==> src/rtl/aesl_deadlock_pkg.sv <==
// Shared types and helpers for the parametrised AXI-Stream deadlock monitor.
// Holds the monitor FSM encoding, default widths and the lowest-set-index helper.
package aesl_deadlock_pkg;

    localparam int DEF_NUM_AXIS = 3;
    localparam int DEF_NUM_INST = 1;
    localparam int DEF_THR_W    = 16;
    localparam int DEF_CNT_W    = 32;
    localparam int IDX_MAX_W    = 64;

    typedef enum logic [1:0] {
        ST_IDLE   = 2'd0,
        ST_COUNT  = 2'd1,
        ST_LOCKED = 2'd2
    } state_e;

    // Only bits below 'width' are considered; callers zero-extend narrower vectors.
    function automatic logic [5:0] lowest_set_idx(input logic [IDX_MAX_W-1:0] vec, input int width);
        logic [5:0] idx;
        logic       found;
        idx   = '0;
        found = 1'b0;
        for (int i = 0; i < IDX_MAX_W; i++) begin
            if (i < width && vec[i] && !found) begin
                idx   = 6'(i);
                found = 1'b1;
            end
        end
        return idx;
    endfunction

endpackage

==> src/rtl/aesl_deadlock_sat_cnt.sv <==
// Saturating up-counter with synchronous clear; clear has priority over increment.
module aesl_deadlock_sat_cnt #(
    parameter int W = 32
) (
    input  logic         clk_i,
    input  logic         rst_ni,
    input  logic         clr_i,
    input  logic         inc_i,
    output logic [W-1:0] cnt_o
);

    logic [W-1:0] cnt_q, cnt_d;

    always_comb begin
        cnt_d = cnt_q;
        if (clr_i) begin
            cnt_d = '0;
        end else if (inc_i && (cnt_q != '1)) begin
            cnt_d = cnt_q + W'(1);
        end
    end

    always_ff @(posedge clk_i or negedge rst_ni) begin
        if (!rst_ni) begin
            cnt_q <= '0;
        end else begin
            cnt_q <= cnt_d;
        end
    end

    assign cnt_o = cnt_q;

endmodule

==> src/rtl/aesl_deadlock_axis_monitor_p.sv <==
// Parametrised deadlock monitor: legacy one-cycle block output plus a persistence
// filter that declares a sticky deadlock after the blocked condition holds T cycles.
module aesl_deadlock_axis_monitor_p
    import aesl_deadlock_pkg::*;
#(
    parameter int NUM_AXIS = DEF_NUM_AXIS,
    parameter int NUM_INST = DEF_NUM_INST,
    parameter int THR_W    = DEF_THR_W,
    parameter int CNT_W    = DEF_CNT_W,
    parameter int IDX_W    = (NUM_AXIS > 1) ? $clog2(NUM_AXIS) : 1
) (
    input  logic                clock_i,
    input  logic                reset_ni,
    input  logic [NUM_AXIS-1:0] axis_block_sigs_i,
    input  logic [NUM_AXIS-1:0] inst_idle_sigs_i,
    input  logic [NUM_INST-1:0] inst_block_sigs_i,
    input  logic [NUM_AXIS-1:0] chan_mask_i,
    input  logic [THR_W-1:0]    threshold_i,
    input  logic                clear_i,
    output logic                block_o,
    output logic                deadlock_o,
    output logic [NUM_AXIS-1:0] deadlock_chans_o,
    output logic [IDX_W-1:0]    first_chan_o,
    output logic [CNT_W-1:0]    stall_cycles_o
);

    state_e              state_q, state_d;
    logic [THR_W-1:0]    run_q, run_d;
    logic                block_q;
    logic [NUM_AXIS-1:0] chans_q, chans_d;
    logic [IDX_W-1:0]    first_q, first_d;

    logic [NUM_AXIS-1:0] qual;
    logic                raw;
    logic [THR_W-1:0]    thr_eff;
    logic [THR_W:0]      run_inc;
    logic                lock;

    assign qual    = axis_block_sigs_i & chan_mask_i & ~inst_idle_sigs_i;
    assign raw     = (|qual) | (|inst_block_sigs_i);
    assign thr_eff = (threshold_i == '0) ? THR_W'(1) : threshold_i;
    assign run_inc = {1'b0, run_q} + (THR_W + 1)'(1);

    always_comb begin
        state_d = state_q;
        run_d   = run_q;
        lock    = 1'b0;
        unique case (state_q)
            ST_IDLE: begin
                if (raw && thr_eff == THR_W'(1)) begin
                    state_d = ST_LOCKED;
                    lock    = 1'b1;
                end else if (raw) begin
                    state_d = ST_COUNT;
                    run_d   = THR_W'(1);
                end else begin
                    run_d   = '0;
                end
            end
            ST_COUNT: begin
                if (!raw) begin
                    state_d = ST_IDLE;
                    run_d   = '0;
                end else if (run_inc >= {1'b0, thr_eff}) begin
                    state_d = ST_LOCKED;
                    run_d   = '0;
                    lock    = 1'b1;
                end else begin
                    run_d   = run_inc[THR_W-1:0];
                end
            end
            ST_LOCKED: state_d = ST_LOCKED;
            default: begin
                state_d = ST_IDLE;
                run_d   = '0;
            end
        endcase
        // clear dominates any lock decided in the same cycle
        if (clear_i) begin
            state_d = ST_IDLE;
            run_d   = '0;
            lock    = 1'b0;
        end
    end

    always_comb begin
        chans_d = chans_q;
        first_d = first_q;
        if (clear_i) begin
            chans_d = '0;
            first_d = '0;
        end else if (lock) begin
            chans_d = qual;
            first_d = IDX_W'(lowest_set_idx(IDX_MAX_W'(qual), NUM_AXIS));
        end
    end

    always_ff @(posedge clock_i or negedge reset_ni) begin
        if (!reset_ni) begin
            state_q <= ST_IDLE;
            run_q   <= '0;
            block_q <= 1'b0;
            chans_q <= '0;
            first_q <= '0;
        end else begin
            state_q <= state_d;
            run_q   <= run_d;
            block_q <= raw;
            chans_q <= chans_d;
            first_q <= first_d;
        end
    end

    aesl_deadlock_sat_cnt #(
        .W(CNT_W)
    ) u_stall_cnt (
        .clk_i (clock_i),
        .rst_ni(reset_ni),
        .clr_i (clear_i),
        .inc_i (raw & ~clear_i),
        .cnt_o (stall_cycles_o)
    );

    assign block_o          = block_q;
    assign deadlock_o       = (state_q == ST_LOCKED);
    assign deadlock_chans_o = chans_q;
    assign first_chan_o     = first_q;

endmodule

==> config.mk <==
export PLATFORM = asap7
export DESIGN_NAME = aesl_deadlock_axis_monitor_p
export DESIGN_NICKNAME = d
export VERILOG_FILES = /design/src/rtl/aesl_deadlock_pkg.sv /design/src/rtl/aesl_deadlock_sat_cnt.sv /design/src/rtl/aesl_deadlock_axis_monitor_p.sv
export SDC_FILE = /design/constraint.sdc
export NUM_CORES = 1
export LEC_CHECK = 0
export ABC_CLOCK_PERIOD_IN_PS = 659
export BUFFER_PORTS_ARGS = -buffer_cell BUFx2_ASAP7_75t_R
export CAP_MARGIN = 20
export CORE_UTILIZATION = 35
export CORNER = BC
export CTS_CLUSTER_SIZE = 12
export DETAILED_ROUTE_END_ITERATION = 10
export GPL_TIMING_DRIVEN = 0
export PLACE_DENSITY = 0.6
export SYNTH_ARGS = -nofsm -noshare
export SYNTH_HDL_FRONTEND = slang
export SYNTH_SLANG_ARGS = --single-unit
==> constraint.sdc <==
# times in ps, capacitances in fF
create_clock -name clock_i -period 659 [get_ports clock_i]
set_input_delay 131.8 -clock clock_i [delete_from_list [all_inputs] [get_ports clock_i]]
set_output_delay 131.8 -clock clock_i [all_outputs]
set_load 2 [all_outputs]
* Yosys cells after proc, flatten, opt, wreduce, memory -nomap -nowiden
Index checks and enable logic that the tools add are counted.
** Word-level totals
- Word-level logic and storage cells :: 68
- Register bits :: 56
- Input port bits :: 29
- Output and inout port bits :: 39
** Operators by class
- Mux-type cells :: 32
- Equality and inequality tests :: 8
- Order comparisons :: 1
- Bitwise logic cells :: 6
- Add/subtract/negate cells :: 2
- Reduce and logical (&&, ||, !) cells :: 13
** Operators with widths (number)
- two-way mux 16 bit :: 5
- two-way mux 32 bit :: 2
- case mux 16 bit (3 select lines) :: 1
- adder 32 x 1 -> 32 bit (second input constant) :: 1
- inequality test 32 bit (second input constant) :: 1
- adder 16 x 1 -> 17 bit (second input constant) :: 1
- greater-or-equal comparator 17 x 16 -> 1 bit :: 1
- == test 16 x 1 -> 1 bit (second input constant) :: 1
- logical NOT 16 bit :: 1
- two-way mux 2 bit :: 8
- two-way mux 1 bit :: 12
- inequality test 4 bit (second input constant) :: 2
- bitwise AND 3 bit :: 2
- two-way mux 3 bit :: 2
- case mux 2 bit (3 select lines) :: 1
- logical AND 1 bit :: 4
- AND reduction 2 bit :: 2
- nonzero test 2 bit :: 2
- inequality test 3 bit (second input constant) :: 1
- inverter 3 bit :: 1
- OR reduction 3 bit :: 1
- == test 2 x 1 -> 1 bit (second input constant) :: 1
- == test 2 bit (second input constant) :: 1
- logical NOT 1 bit :: 2
- other kinds (6) :: 6

* Logic depth before layout (Yosys ltp)
Gate-level depths: netlist (run 1).
- Word-level depth :: 20
- Mapped depth :: 13
- Mapped depth without buffers :: 9

* By module
Synthesis (run 1) repeated with hierarchy kept, for this count alone.
** Second synthesis, totals
- Cell total of the unflattened synthesis :: 482
- Area total of the unflattened synthesis :: 63.029 um^2
** Modules (own cells, without submodules)
- aesl_deadlock_axis_monitor_p :: instances 1, area each 33.213 um^2, cells an instance 264, sequential area each 9.098 um^2
- aesl_deadlock_sat_cnt :: instances 1, area each 29.816 um^2, cells an instance 218, sequential area each 12.131 um^2

* Worst setup path before layout (run 1)
OpenSTA, ideal clock, no wires.
- Path kind :: input port to flip-flop
- Start point :: input port threshold_i[9]
- End point :: register run_q[7]
- Setup time :: 15.1 ps
- Required time :: 643.9 ps
- Arrival time :: 363.1 ps
- Path buffers :: 1
- Setup slack :: 280.8 ps
- Cell stages on the path :: 10
- Path through :: OR4x1 OR5x1 OA21x2 OR5x1 AO31x2 AND5x1 OR4x2 BUFx6f OR4x1 OAI21x1
** Between the ends
- Word-level cells in the longest chain between the ends :: 7
- Elaborated cells between the ends (all ways) :: 11
- Those cells by class :: order compare (1); eq/ne (2); mux (5); reduce/logical (3)
** Ends and longest elaborated chain
- start, declared :: line aesl_deadlock_axis_monitor_p.sv:18 : input logic [THR_W-1:0] threshold_i,
- logical NOT 16 bit :: line aesl_deadlock_axis_monitor_p.sv:41 : assign thr_eff = (threshold_i == '0) ? THR_W'(1) : threshold_i;
- two-way mux 16 bit * :: line aesl_deadlock_axis_monitor_p.sv:41
- greater-or-equal comparator 17 x 16 -> 1 bit :: line aesl_deadlock_axis_monitor_p.sv:64 : end else if (run_inc >= {1'b0, thr_eff}) begin
- two-way mux 16 bit :: line aesl_deadlock_axis_monitor_p.sv:64
- two-way mux 16 bit :: line aesl_deadlock_axis_monitor_p.sv:61 : if (!raw) begin
- case mux 16 bit (3 select lines) :: line aesl_deadlock_axis_monitor_p.sv:48 : unique case (state_q)
- two-way mux 16 bit :: line aesl_deadlock_axis_monitor_p.sv:79 : if (clear_i) begin
- end signal, assigned :: line aesl_deadlock_axis_monitor_p.sv:107 : run_q <= run_d;
- end, declared :: line aesl_deadlock_axis_monitor_p.sv:28 : logic [THR_W-1:0] run_q, run_d;
Mark *: on every way between the ends. The rest lies on a longest branch, timed or not.
A chain may end at the register's enable or synchronous reset.

* Worst setup path in the final report (run 1)
- Start point :: input port threshold_i[14]
- End point :: register run_q[7]
Same word-level chain as after synthesis.

==> results.txt, run 1 <==
----------------------------------------------------
[Finish]
  Share of cells above drive strength 1 ... 35.3%
  Antenna diodes ... 0
  Number of nets in the final layout ... 586
  Area growth syn-to-layout ... 19.2%
  Post-Route Utilization ... 42.4%
  Post-route non-filler standard cell count ... 652

[CTS]
  Clock tree from TritonCTS ... done
  Clock network latency to the later pin of the worst-skew pair ... 47 ps
  Hold-fix buffers, CTS ... 0
  Total number of H-tree levels ... 2
  Clock Sink Count ... 56
  Clock buffer count from CTS ... 5
  Root Buffer ... BUFx4_ASAP7_75t_R
  Clock Tree Buf Depth ... 2
  Post-CTS sizing ... 0
  Post-CTS Repair Setup Buffers ... 0
  Clk slew on worst S/H paths ... 25 ps

[Placed design]
  Detailed Place HPWL ... 895 um
  IO buf count ... 67
  Placer's final routability congestion estimate ... 0.562
  Cell count after placement ... 644

[Synth]
  Fraction of the yosys area taken by sequential cells ... 36.9%
  Synth warnings ... 1
  Number of library cell types mapped by synthesis ... 42
  Top cell types by occurrence after synthesis ... DFFASRHQNx1_ASAP7_75t_R (56), INVx1_ASAP7_75t_R (56), NAND2x1_ASAP7_75t_R (33), AND3x1_ASAP7_75t_R (28), OR3x1_ASAP7_75t_R (24)
  Portion of synthesized cell area occupied by the leading cell type ... 36.9%
  Synthesized area per cell ... 0.134 um^2
  Cell Area, Synth ... 57.5 um^2
  Share of synthesized registers carrying an async set or reset ... 100%
  Post-synthesis cell type with the largest combined area ... DFFASRHQNx1_ASAP7_75t_R
  Number of storage elements in the synthesis netlist ... 56
  Leading register cell type out of synthesis ... DFFASRHQNx1_ASAP7_75t_R
  Post-synthesis cell count ... 428
  Largest cells by area after synthesis ... DFFASRHQNx1_ASAP7_75t_R (37%), NAND2x1_ASAP7_75t_R (5.0%), AND3x1_ASAP7_75t_R (4.3%), INVx1_ASAP7_75t_R (4.3%), OAI21x1_ASAP7_75t_R (4.1%)

[Route]
  DR vias ... 4316
  Top routing layer used ... M5
  Total iterations of the first detailed-routing run ... 3
  Antenna viol nets, final ... 0
  Number of DRC violations after detailed-routing iteration 0 ... 92
  Residual DRC count ... 0
  M3 routed WL ... 570 um
  Wire length the detailed router placed on M2 ... 454 um
  Number of vias per cell after detailed routing ... 6.62
  M4 WL post-DR ... 102 um
  Routed wire length ... 1.16 mm
  Wire length per cell ... 1.78 um

[Floorplan]
  Width of the die ... 14.8 um
  Initial standard-cell utilization of the core ... 35.6%
  Row cnt ... 47
  Number of placed I/O pins ... 68
  Die Footprint ... 220 um^2
  Die extent in y ... 14.8 um
  Std-Cell Core Area ... 162 um^2

[Power]
  Power per cell area ... 2740 nW/um^2
  VDD IR max ... 0.00119 V
  Total leakage power ... 35.9 nW
  Overall power after layout ... 0.188 mW

[Global route]
  Maximum number of pins on one net before global-route repair ... 57
  Global-route wire length before repair ... 1.87 mm
  Vias in the first global route ... 4067
  Residual overflow from global routing ... 0
  Global routing usage summed across all routing layers ... 6.65%

[Setup path]
  Worst R2R Start ... run_q[2]$_DFFE_PN0P_
  Endpoint required time on the critical path ... 693 ps
  Register-to-register path setup slack ... 312 ps
  Critical R2R Capture ... run_q[7]$_DFFE_PN0P_
  Crit path max fanout ... 10
  Critical path endpoint category ... flip-flop
  Worst setup path startpoint ... threshold_i[14]
  Termination of the worst setup path ... run_q[7]$_DFFE_PN0P_
  Depth of the worst register-to-register path ... 13
  Critical path launch point type ... input pin
  Worst Setup Path Type ... in -> reg
  Arrival time at the worst endpoint ... 399 ps

[Min path]
  Type of the most critical hold path ... reg -> reg

[STA]
  Slew HR ... 40.2%
  Worst setup skew after layout ... 3.88 ps
  Slew Viols, Final ... 0
  Highest clock rate ... 2740 MHz
  Final setup violation count ... 0
  Fin crit share ... 55.4%
  Actual transition at the worst max-transition pin ... 192 ps
  Setup tns final ... 0 ps
  Clock period minus worst slack ... 365 ps
  Unrepaired setup endpoints after global routing ... no
  Number of hold violations in the final report ... 0

[Outcome]
  Status ... finished, final reports clean

[Job]
  Number of maximum-capacitance violations ... 0

----------------------------------------------------
worst max-delay path, cell delays in order:
cell and delay, ps:
BUFx2_ASAP7_75t_R 17, OR4x1_ASAP7_75t_R 30, OR5x1_ASAP7_75t_R 42, OA21x2_ASAP7_75t_R 20, OR5x1_ASAP7_75t_R 33, AO31x2_ASAP7_75t_R 15
AND5x1_ASAP7_75t_R 18, OR4x2_ASAP7_75t_R 36, BUFx6f_ASAP7_75t_R 18, OR4x1_ASAP7_75t_R 29, OAI21x1_ASAP7_75t_R 6
cell usage in the layout (no fill, tap or decap), types with 17 or more instances in the layout:
| master | instances |
|---|---|
| BUFx2_ASAP7_75t_R | 81 |
| OAI21x1_ASAP7_75t_R | 20 |
| OR3x1_ASAP7_75t_R | 24 |
| INVx1_ASAP7_75t_R | 56 |
| OR4x1_ASAP7_75t_R | 17 |
| TIEHIx1_ASAP7_75t_R | 56 |
| AND3x1_ASAP7_75t_R | 28 |
| DFFASRHQNx1_ASAP7_75t_R | 56 |
| NAND2x1_ASAP7_75t_R | 33 |
| OA21x2_ASAP7_75t_R | 22 |
| OR2x2_ASAP7_75t_R | 20 |
report_power, final:
| group | total (mW) | internal, mW | switching, mW |
|---|---|---|---|
| sequential | 0.0767 | 0.0746 | 0.00204 |
| combinational | 0.0417 | 0.0170 | 0.0247 |
| clock | 0.0696 | 0.0223 | 0.0472 |
| total | 0.188 | 0.114 | 0.0740 |
layout make-up:
cell class / count / area, um^2
Multi-Input combinational cell: 290 / 31.4
Clock buffer: 5 / 0.510
Inverter: 56 / 2.45
Buffer: 25 / 2.38
Fill cell: 831 / 93.2
Tap cell: 94 / 2.74
Sequential cell: 56 / 21.2
Tie cell: 56 / 2.45
Clock inverter: 3 / 0.510
Timing Repair Buffer: 67 / 4.88
metrics by stage:
step / setup WS (ps) / hold slack (ps) / area, um^2
final: 294 / 45.7 / 68.6
after CTS: 294 / 45.9 / 68.6
after global placement: 244 / 44.9 / 67.5
after floorplan: 281 / 42.5 / 59.9
after global routing: 291 / 48.3 / 68.6
after detailed placement: 245 / 45.0 / 67.5
kinds of logic after synthesis:
| group | after synthesis | synth area share [%] |
|---|---|---|
| flops | 56 | 36.9 |
| compound gates | 100 | 21.9 |
| fa+ha+maj | 4 | 0.913 |
| xor+xnor | 13 | 3.63 |
| other cells | 1 | 0.0761 |
| simple gates | 173 | 28.2 |
| buf+inv | 81 | 8.39 |
registers in the layout (all words and copies together) (netlist names):
register / cells
state_q: 2
run_q: 16
block_o: 1
first_chan_o: 2
deadlock_chans_o: 3
u_stall_cnt.cnt_o: 32
routing by layer:
metal | global-route usage (%) | vias to the layer above
M7 | 0 | -
M6 | 0 | 0
M5 | 1.99 | 0
M4 | 1.95 | 34
M3 | 13.1 | 212
M2 | 15.4 | 2391
M1 | - | 1679
worst min-delay path by stage:
stage	start	to	cells after the start
3_5_place_dp	run_q[15]$_DFFE_PN0P_	run_q[15]$_DFFE_PN0P_	1
6_report	run_q[15]$_DFFE_PN0P_	run_q[15]$_DFFE_PN0P_	1
3_3_place_gp	run_q[6]$_DFFE_PN0P_	run_q[6]$_DFFE_PN0P_	1
2_1_floorplan	run_q[15]$_DFFE_PN0P_	run_q[15]$_DFFE_PN0P_	1
5_1_grt	run_q[6]$_DFFE_PN0P_	run_q[6]$_DFFE_PN0P_	1
4_1_cts	run_q[15]$_DFFE_PN0P_	run_q[15]$_DFFE_PN0P_	1
(Power assumes the default switching activity.)
==> run 2: changes to the inputs <==
- ABC_AREA: unset -> 1
- ABC_CLOCK_PERIOD_IN_PS: 659 -> 360
- clock period: 659 -> 360 ps (I/O delays scaled with it)
==> run 2 against run 1 <==
Die area increased by 19%. Cell area is 19% higher. Clock skew up 0.061 ps. Sequential share of layout area shrank 4.9 points. Wire length rose by 23%. Global-route usage increased by 0.20 points. Critical path depth rose by 4. First-iteration DRC count is 40% lower. Synthesized cell count rose by 34%. Critical path type is now reg -> reg. Largest cell class unchanged. Highest routed layer unchanged.
==> results.txt, run 2 <==
----------------------------------------------------
[STA]
  Slew HR ... 38.4%
  Unrepaired setup endpoints after global routing ... no
  WHS ... 37.1 ps
  Number of hold violations in the final report ... 0
  Clock period minus worst slack ... 343 ps
  Worst setup skew after layout ... 3.94 ps
  Highest clock rate ... 2910 MHz
  Setup tns final ... 0 ps
  Actual transition at the worst max-transition pin ... 197 ps
  Setup slack after layout ... 16.6 ps
  Slew Viols, Final ... 0
  Final setup violation count ... 0
  Fin crit share ... 95.4%

[CTS]
  Hold-fix buffers, CTS ... 0
  Root Buffer ... BUFx4_ASAP7_75t_R
  Clock Tree Buf Depth ... 2
  Clock buffer count from CTS ... 5
  Clock Sink Count ... 56
  Clock tree from TritonCTS ... done
  Clock network latency to the later pin of the worst-skew pair ... 48 ps
  Total number of H-tree levels ... 2
  Post-CTS sizing ... 0
  Clk slew on worst S/H paths ... 27 ps

[Setup path]
  Worst Setup Path Type ... reg -> reg
  Worst setup path startpoint ... run_q[4]$_DFFE_PN0P_
  Critical Path Most Common Cell ... NAND2x2_ASAP7_75t_R
  Critical path launch point type ... flip-flop
  Slowest Stage Delay on Critical Path ... 62 ps
  Cells along the critical path ... INVx1 -> NAND3x1 -> NOR2x1 -> NAND2x1 -> NAND2x1 -> XOR2x2 -> NOR2x1 -> NAND2x2 -> NOR2x2 -> NAND2x2 -> NAND2x2 -> NOR2x2 -> INVx5 -> BUFx12f -> OAI21x1
  Critical R2R Capture ... run_q[5]$_DFFE_PN0P_
  Critical path buffer and inverter count ... 3
  Delay-heaviest family, CP ... simple AND/OR/NAND/NOR gates
  Endpoint required time on the critical path ... 395 ps
  Critical path endpoint category ... flip-flop
  Register-to-register path setup slack ... 17 ps
  Cell at the slowest stage of the critical path ... DFFASRHQNx1_ASAP7_75t_R
  Worst R2R Start ... run_q[4]$_DFFE_PN0P_
  Depth of the worst register-to-register path ... 15
  Crit path max fanout ... 10
  Arrival time at the worst endpoint ... 378 ps

[Finish]
  Number of nets in the final layout ... 732
  Flip-flop count of the largest register, all copies and words added ... 32
  Layout filler cell count ... 1024
  Area growth syn-to-layout ... 16.3%
  Most common library cell in the layout ignoring fill and taps ... NAND2x1_ASAP7_75t_R
  Final cell area excluding filler cells ... 81.4 um^2
  Leading cell types in the layout, fill and taps excluded ... NAND2x1_ASAP7_75t_R (101), INVx1_ASAP7_75t_R (90), NOR2x1_ASAP7_75t_R (81)
  Share of cells above drive strength 1 ... 22.2%
  Antenna diodes ... 0
  Post-Route Utilization ... 41.2%
  Post-route non-filler standard cell count ... 808

[Route]
  DR vias ... 5030
  Number of DRC violations after detailed-routing iteration 0 ... 55
  Number of vias per cell after detailed routing ... 6.23
  Total iterations of the first detailed-routing run ... 3
  Routed wire length ... 1.43 mm
  Residual DRC count ... 0
  Wire length per cell ... 1.77 um
  Antenna viol nets, final ... 0

[Power]
  Switching part of the total power ... 43.8%
  Overall power after layout ... 0.412 mW
  Total leakage power ... 42.4 nW
  Share of total power in the clock network ... 31.9%
  Internal Power ... 0.232 mW
  VDD IR max ... 0.00192 V
  Power per cell area ... 5060 nW/um^2
  Sequential group share of total power ... 36.7%
  Part of the power in combinational logic ... 31.4%
  Switching power summed over all nets ... 0.181 mW

[Floorplan]
  Row cnt ... 52
  Die Footprint ... 261 um^2
  Number of placed I/O pins ... 68
  Width of the die ... 16.1 um
  Initial standard-cell utilization of the core ... 35.4%
  Die extent in y ... 16.1 um
  Std-Cell Core Area ... 198 um^2

[Synth]
  Fraction of the yosys area taken by sequential cells ... 30.3%
  Synthesized area per cell ... 0.122 um^2
  Post-synthesis cell type with the largest combined area ... DFFASRHQNx1_ASAP7_75t_R
  Cell Area, Synth ... 70.0 um^2
  Portion of synthesized cell area occupied by the leading cell type ... 30.3%
  Synth warnings ... 1
  Largest cells by area after synthesis ... DFFASRHQNx1_ASAP7_75t_R (30%), NAND2x1_ASAP7_75t_R (13%), NOR2x1_ASAP7_75t_R (10%), OAI21x1_ASAP7_75t_R (10%), AOI21x1_ASAP7_75t_R (7.0%)
  Number of storage elements in the synthesis netlist ... 56
  Share of synthesized registers carrying an async set or reset ... 100%
  Number of library cell types mapped by synthesis ... 33
  Post-synthesis cell count ... 574
  Top cell types by occurrence after synthesis ... NAND2x1_ASAP7_75t_R (101), INVx1_ASAP7_75t_R (90), NOR2x1_ASAP7_75t_R (81), OAI21x1_ASAP7_75t_R (60), DFFASRHQNx1_ASAP7_75t_R (56)
  Leading register cell type out of synthesis ... DFFASRHQNx1_ASAP7_75t_R
  Library cell with the highest instance count after synthesis ... NAND2x1_ASAP7_75t_R

[Placed design]
  Placement Cell Area ... 80.2 um^2
  Detailed Place HPWL ... 1.14 mm
  IO buf count ... 65
  Placer's final routability congestion estimate ... 0.560
  Cell count after placement ... 798
  Post-Place Worst Slack ... 17.4 ps

[Min path]
  Hold Crit Start ... clear_i
  Type of the most critical hold path ... in -> reg
  Hold EP ... u_stall_cnt.cnt_o[16]$_DFFE_PN0P_
  Worst hold stages ... 2

[Global route]
  Maximum number of pins on one net before global-route repair ... 57
  Global-route wire length before repair ... 2.34 mm
  Vias in the first global route ... 4971
  Residual overflow from global routing ... 0
  Global routing usage summed across all routing layers ... 6.84%

[Job]
  Number of maximum-capacitance violations ... 0

[Outcome]
  Status ... finished, final reports clean

----------------------------------------------------
==> run 2: cell families (layout without fill, tap and decap cells) <==
family,after synthesis,count (layout),synth area share [%]
flops,56,56,30.3
other cells,1,56,0.0624
buf+inv,109,184,7.97
fa+ha+maj,1,1,0.187
compound gates,115,115,18.9
xor+xnor,21,21,4.81
simple gates,271,271,37.7
==> run 2: per-layer routing <==
metal / GRT usage (%) / routed length [um]
M7: 0 / 0
M6: 0 / 0
M5: 1.51 / 41
M4: 1.92 / 93
M3: 15.5 / 775
M2: 14.0 / 523
==> run 2: worst max path at each step <==
stage	endpoint	slack (ps)	cells past startpoint
final	run_q[5]$_DFFE_PN0P_	17	15
after global routing	run_q[5]$_DFFE_PN0P_	0.9	15
after CTS	run_q[8]$_DFFE_PN0P_	13	17
after detailed placement	run_q[8]$_DFFE_PN0P_	17	17
after global placement	run_q[2]$_DFFE_PN0P_	20	17
after floorplan	run_q[8]$_DFFE_PN0P_	46	17
==> run 2: power by group through the flow <==
stage	Sequential (mW)	Combinational, mW	Clock (mW)
finish	0.151	0.130	0.132
global route	0.152	0.136	0.142
CTS	0.152	0.127	0.136
detailed placement	0.157	0.127	0
global placement	0.156	0.126	0
floorplan	0.156	0.0980	0
==> run 2: area by class of cell <==
type	instances	area [um^2]	share of cell area, %
Multi-Input combinational cell	408	43.2	53.0
Sequential cell	56	21.2	26.1
Timing Repair Buffer	67	4.91	6.03
Inverter	94	4.23	5.19
Tap cell	104	3.03	3.72
Tie cell	56	2.45	3.01
Buffer	15	1.36	1.66
Clock inverter	3	0.539	0.662
Clock buffer	5	0.510	0.627
==> run 2: what timing repair did <==
item,CTS,global route
setup endpoints to repair,0,9
setup buffers,0,2
endpoints found under the hold margin,0,0
==> run 3: changes to the inputs <==
- ABC_CLOCK_PERIOD_IN_PS: 360 -> 310
- CORE_UTILIZATION: 35 -> 25
- CTS_BUF_LIST: unset -> BUFx4_ASAP7_75t_R BUFx8_ASAP7_75t_R BUFx16f_ASAP7_75t_R
- PLACE_DENSITY: 0.6 -> 0.49
- clock period: 360 -> 310 ps (I/O delays scaled with it)
==> run 3 against run 2 <==
Total power increased by 16%. Die area grew 35%. Combinational power increased by 20%. Clock power is 11% higher. Fmax rose by 13%. First-iteration DRC count rose by 11%. Core utilization shrank 9.5 points. Via count is 3.4% higher. Register-to-register slack worse by 10 ps. Critical path depth grew 1. Cell count up 8.0%.
==> results.txt, run 3 (synthesis results as in run 2) <==
----------------------------------------------------
[Outcome]
  Status ... finished, final reports clean

[Finish]
  Most common library cell in the layout ignoring fill and taps ... NAND2x1_ASAP7_75t_R
  Area growth syn-to-layout ... 24.4%
  Share of cells above drive strength 1 ... 28.6%
  Post-route non-filler standard cell count ... 873
  Flip-flop count of the largest register, all copies and words added ... 32
  Layout filler cell count ... 1414
  Number of nets in the final layout ... 779
  Post-Route Utilization ... 31.7%
  Antenna diodes ... 0
  Leading cell types in the layout, fill and taps excluded ... NAND2x1_ASAP7_75t_R (97), INVx1_ASAP7_75t_R (89), NOR2x1_ASAP7_75t_R (76)

[CTS]
  Root Buffer ... BUFx4_ASAP7_75t_R
  Total number of H-tree levels ... 2
  Clk slew on worst S/H paths ... 26 ps
  Clock Tree Buf Depth ... 2
  Clock buffer count from CTS ... 5
  Clock Sink Count ... 56
  Clock network latency to the later pin of the worst-skew pair ... 48 ps
  Clock tree from TritonCTS ... done

[Setup path]
  Endpoint required time on the critical path ... 344 ps
  Critical Path Most Common Cell ... NAND2x1_ASAP7_75t_R
  Delay-heaviest family, CP ... simple AND/OR/NAND/NOR gates
  Arrival time at the worst endpoint ... 338 ps
  Cells along the critical path ... BUFx3 -> NOR2x1 -> NAND2x1 -> NOR2x1 -> NAND2x1 -> XOR2x2 -> NAND2x1 -> NAND2x2 -> INVx1 -> NAND3x1 -> BUFx3 -> OAI21x1 -> OAI21x1 -> BUFx6f -> NAND3x1 -> NAND2x1
  Cell at the slowest stage of the critical path ... DFFASRHQNx1_ASAP7_75t_R
  Worst Setup Path Type ... reg -> reg
  Critical path buffer and inverter count ... 4
  Critical path launch point type ... flip-flop
  Critical path endpoint category ... flip-flop
  Crit path max fanout ... 5
  Slowest Stage Delay on Critical Path ... 53 ps

[Route]
  M4 WL post-DR ... 93 um
  Number of DRC violations after detailed-routing iteration 0 ... 61
  M3 routed WL ... 802 um
  Wire length the detailed router placed on M2 ... 663 um
  Residual DRC count ... 0
  Wire length per cell ... 1.83 um
  Number of vias per cell after detailed routing ... 5.96
  DR vias ... 5201
  Routed wire length ... 1.60 mm
  Antenna viol nets, final ... 0
  Total iterations of the first detailed-routing run ... 3

[STA]
  Number of hold violations in the final report ... 0
  Highest clock rate ... 3290 MHz
  Worst setup skew after layout ... 4.63 ps
  Slew Viols, Final ... 0
  Final setup violation count ... 0
  Fin crit share ... 98.0%
  Clock period minus worst slack ... 304 ps
  Actual transition at the worst max-transition pin ... 215 ps
  Unrepaired setup endpoints after global routing ... yes
  Setup slack after layout ... 6.21 ps
  Slew HR ... 32.9%
  WHS ... 26.8 ps

[Power]
  Power per cell area ... 5500 nW/um^2
  VDD IR max ... 0.00194 V
  Total leakage power ... 50.1 nW

[Placed design]
  Detailed Place HPWL ... 1.20 mm
  Placer's final routability congestion estimate ... 0.532
  Post-Place Worst Slack ... -30.3 ps
  IO buf count ... 65
  Cell count after placement ... 816

[Floorplan]
  Width of the die ... 18.7 um
  Die extent in y ... 18.7 um
  Row cnt ... 61
  Number of placed I/O pins ... 68
  Die Footprint ... 351 um^2
  Initial standard-cell utilization of the core ... 25.5%
  Std-Cell Core Area ... 275 um^2

[Job]
  Number of maximum-capacitance violations ... 0

[Global route]
  Global-route wire length before repair ... 2.53 mm
  Vias in the first global route ... 4929
  Global routing usage summed across all routing layers ... 5.73%
  Maximum number of pins on one net before global-route repair ... 57
  Residual overflow from global routing ... 0

[Min path]
  Type of the most critical hold path ... in -> reg

----------------------------------------------------
-- run 3: cell types whose count changed in the layout (fill, tap and decap cells not counted), moves of 2 or more --
cell | previous run | this run
BUFx2_ASAP7_75t_R | 76 | 74
BUFx3_ASAP7_75t_R | 4 | 43
BUFx6f_ASAP7_75t_R | 0 | 11
NAND2x1_ASAP7_75t_R | 101 | 97
NAND2x2_ASAP7_75t_R | 6 | 10
NOR2x1_ASAP7_75t_R | 81 | 76
NOR2x2_ASAP7_75t_R | 5 | 10
-- run 3: power by group --
group	leakage [nW]	switching (mW)	internal, mW
logic	43.8	0.100	0.0560
clock network	0.587	0.0960	0.0514
registers	5.67	0.00779	0.168
total	50.1	0.204	0.275
-- run 3: final timing paths --
path,to,startpoint,slack (ps),depth (start not counted)
worst max-delay path,deadlock_chans_o[2]$_DFFE_PN0P_,run_q[3]$_DFFE_PN0P_,6,16
worst min-delay path,u_stall_cnt.cnt_o[16]$_DFFE_PN0P_,clear_i,27,2
worst max register to register,deadlock_chans_o[2]$_DFFE_PN0P_,run_q[3]$_DFFE_PN0P_,6,16
worst min register to register,u_stall_cnt.cnt_o[30]$_DFFE_PN0P_,u_stall_cnt.cnt_o[30]$_DFFE_PN0P_,40,1
max in group asynchronous,u_stall_cnt.cnt_o[22]$_DFFE_PN0P_,reset_ni,216,1
min in group asynchronous,run_q[15]$_DFFE_PN0P_,reset_ni,48,1
-- run 3: layer usage --
metal  GRT usage (%)  up-vias  part of all wire [%]
M1                 -     2092                     -
M2              13.4     2902                    42
M3              11.8      169                    50
M4              1.40       38                   5.8
M5              1.24        0                   2.3
M6                 0        0                     0
M7                 0        -                     0
-- run 3: metrics by stage --
stage	TNS, ps	area [um^2]	power, mW
6_report	0	87.1	0.479
5_1_grt	-28.4	87.1	0.501
4_1_cts	-0.135	84.4	0.486
3_5_place_dp	-486	80.7	0.332
3_3_place_gp	-477	80.7	0.332
2_1_floorplan	-0.0318	72.4	0.295
-- run 3: cell type report --
class | instances | area (um^2) | share of cell area, %
Multi-Input combinational cell | 408 | 44.0 | 50.5
Timing Repair Buffer | 115 | 9.64 | 11.1
Clock buffer | 6 | 0.612 | 0.703
Buffer | 14 | 1.24 | 1.42
Tap cell | 122 | 3.56 | 4.08
Inverter | 94 | 4.24 | 4.87
Tie cell | 56 | 2.45 | 2.81
Sequential cell | 56 | 21.2 | 24.4
Clock inverter | 2 | 0.175 | 0.201
-- run 3: what timing repair did --
action	in CTS	in global routing
setup endpoints to repair	45	44
pin swaps	15	26
hold buffers	0	0
resized for setup	7	14
setup buffers	28	22
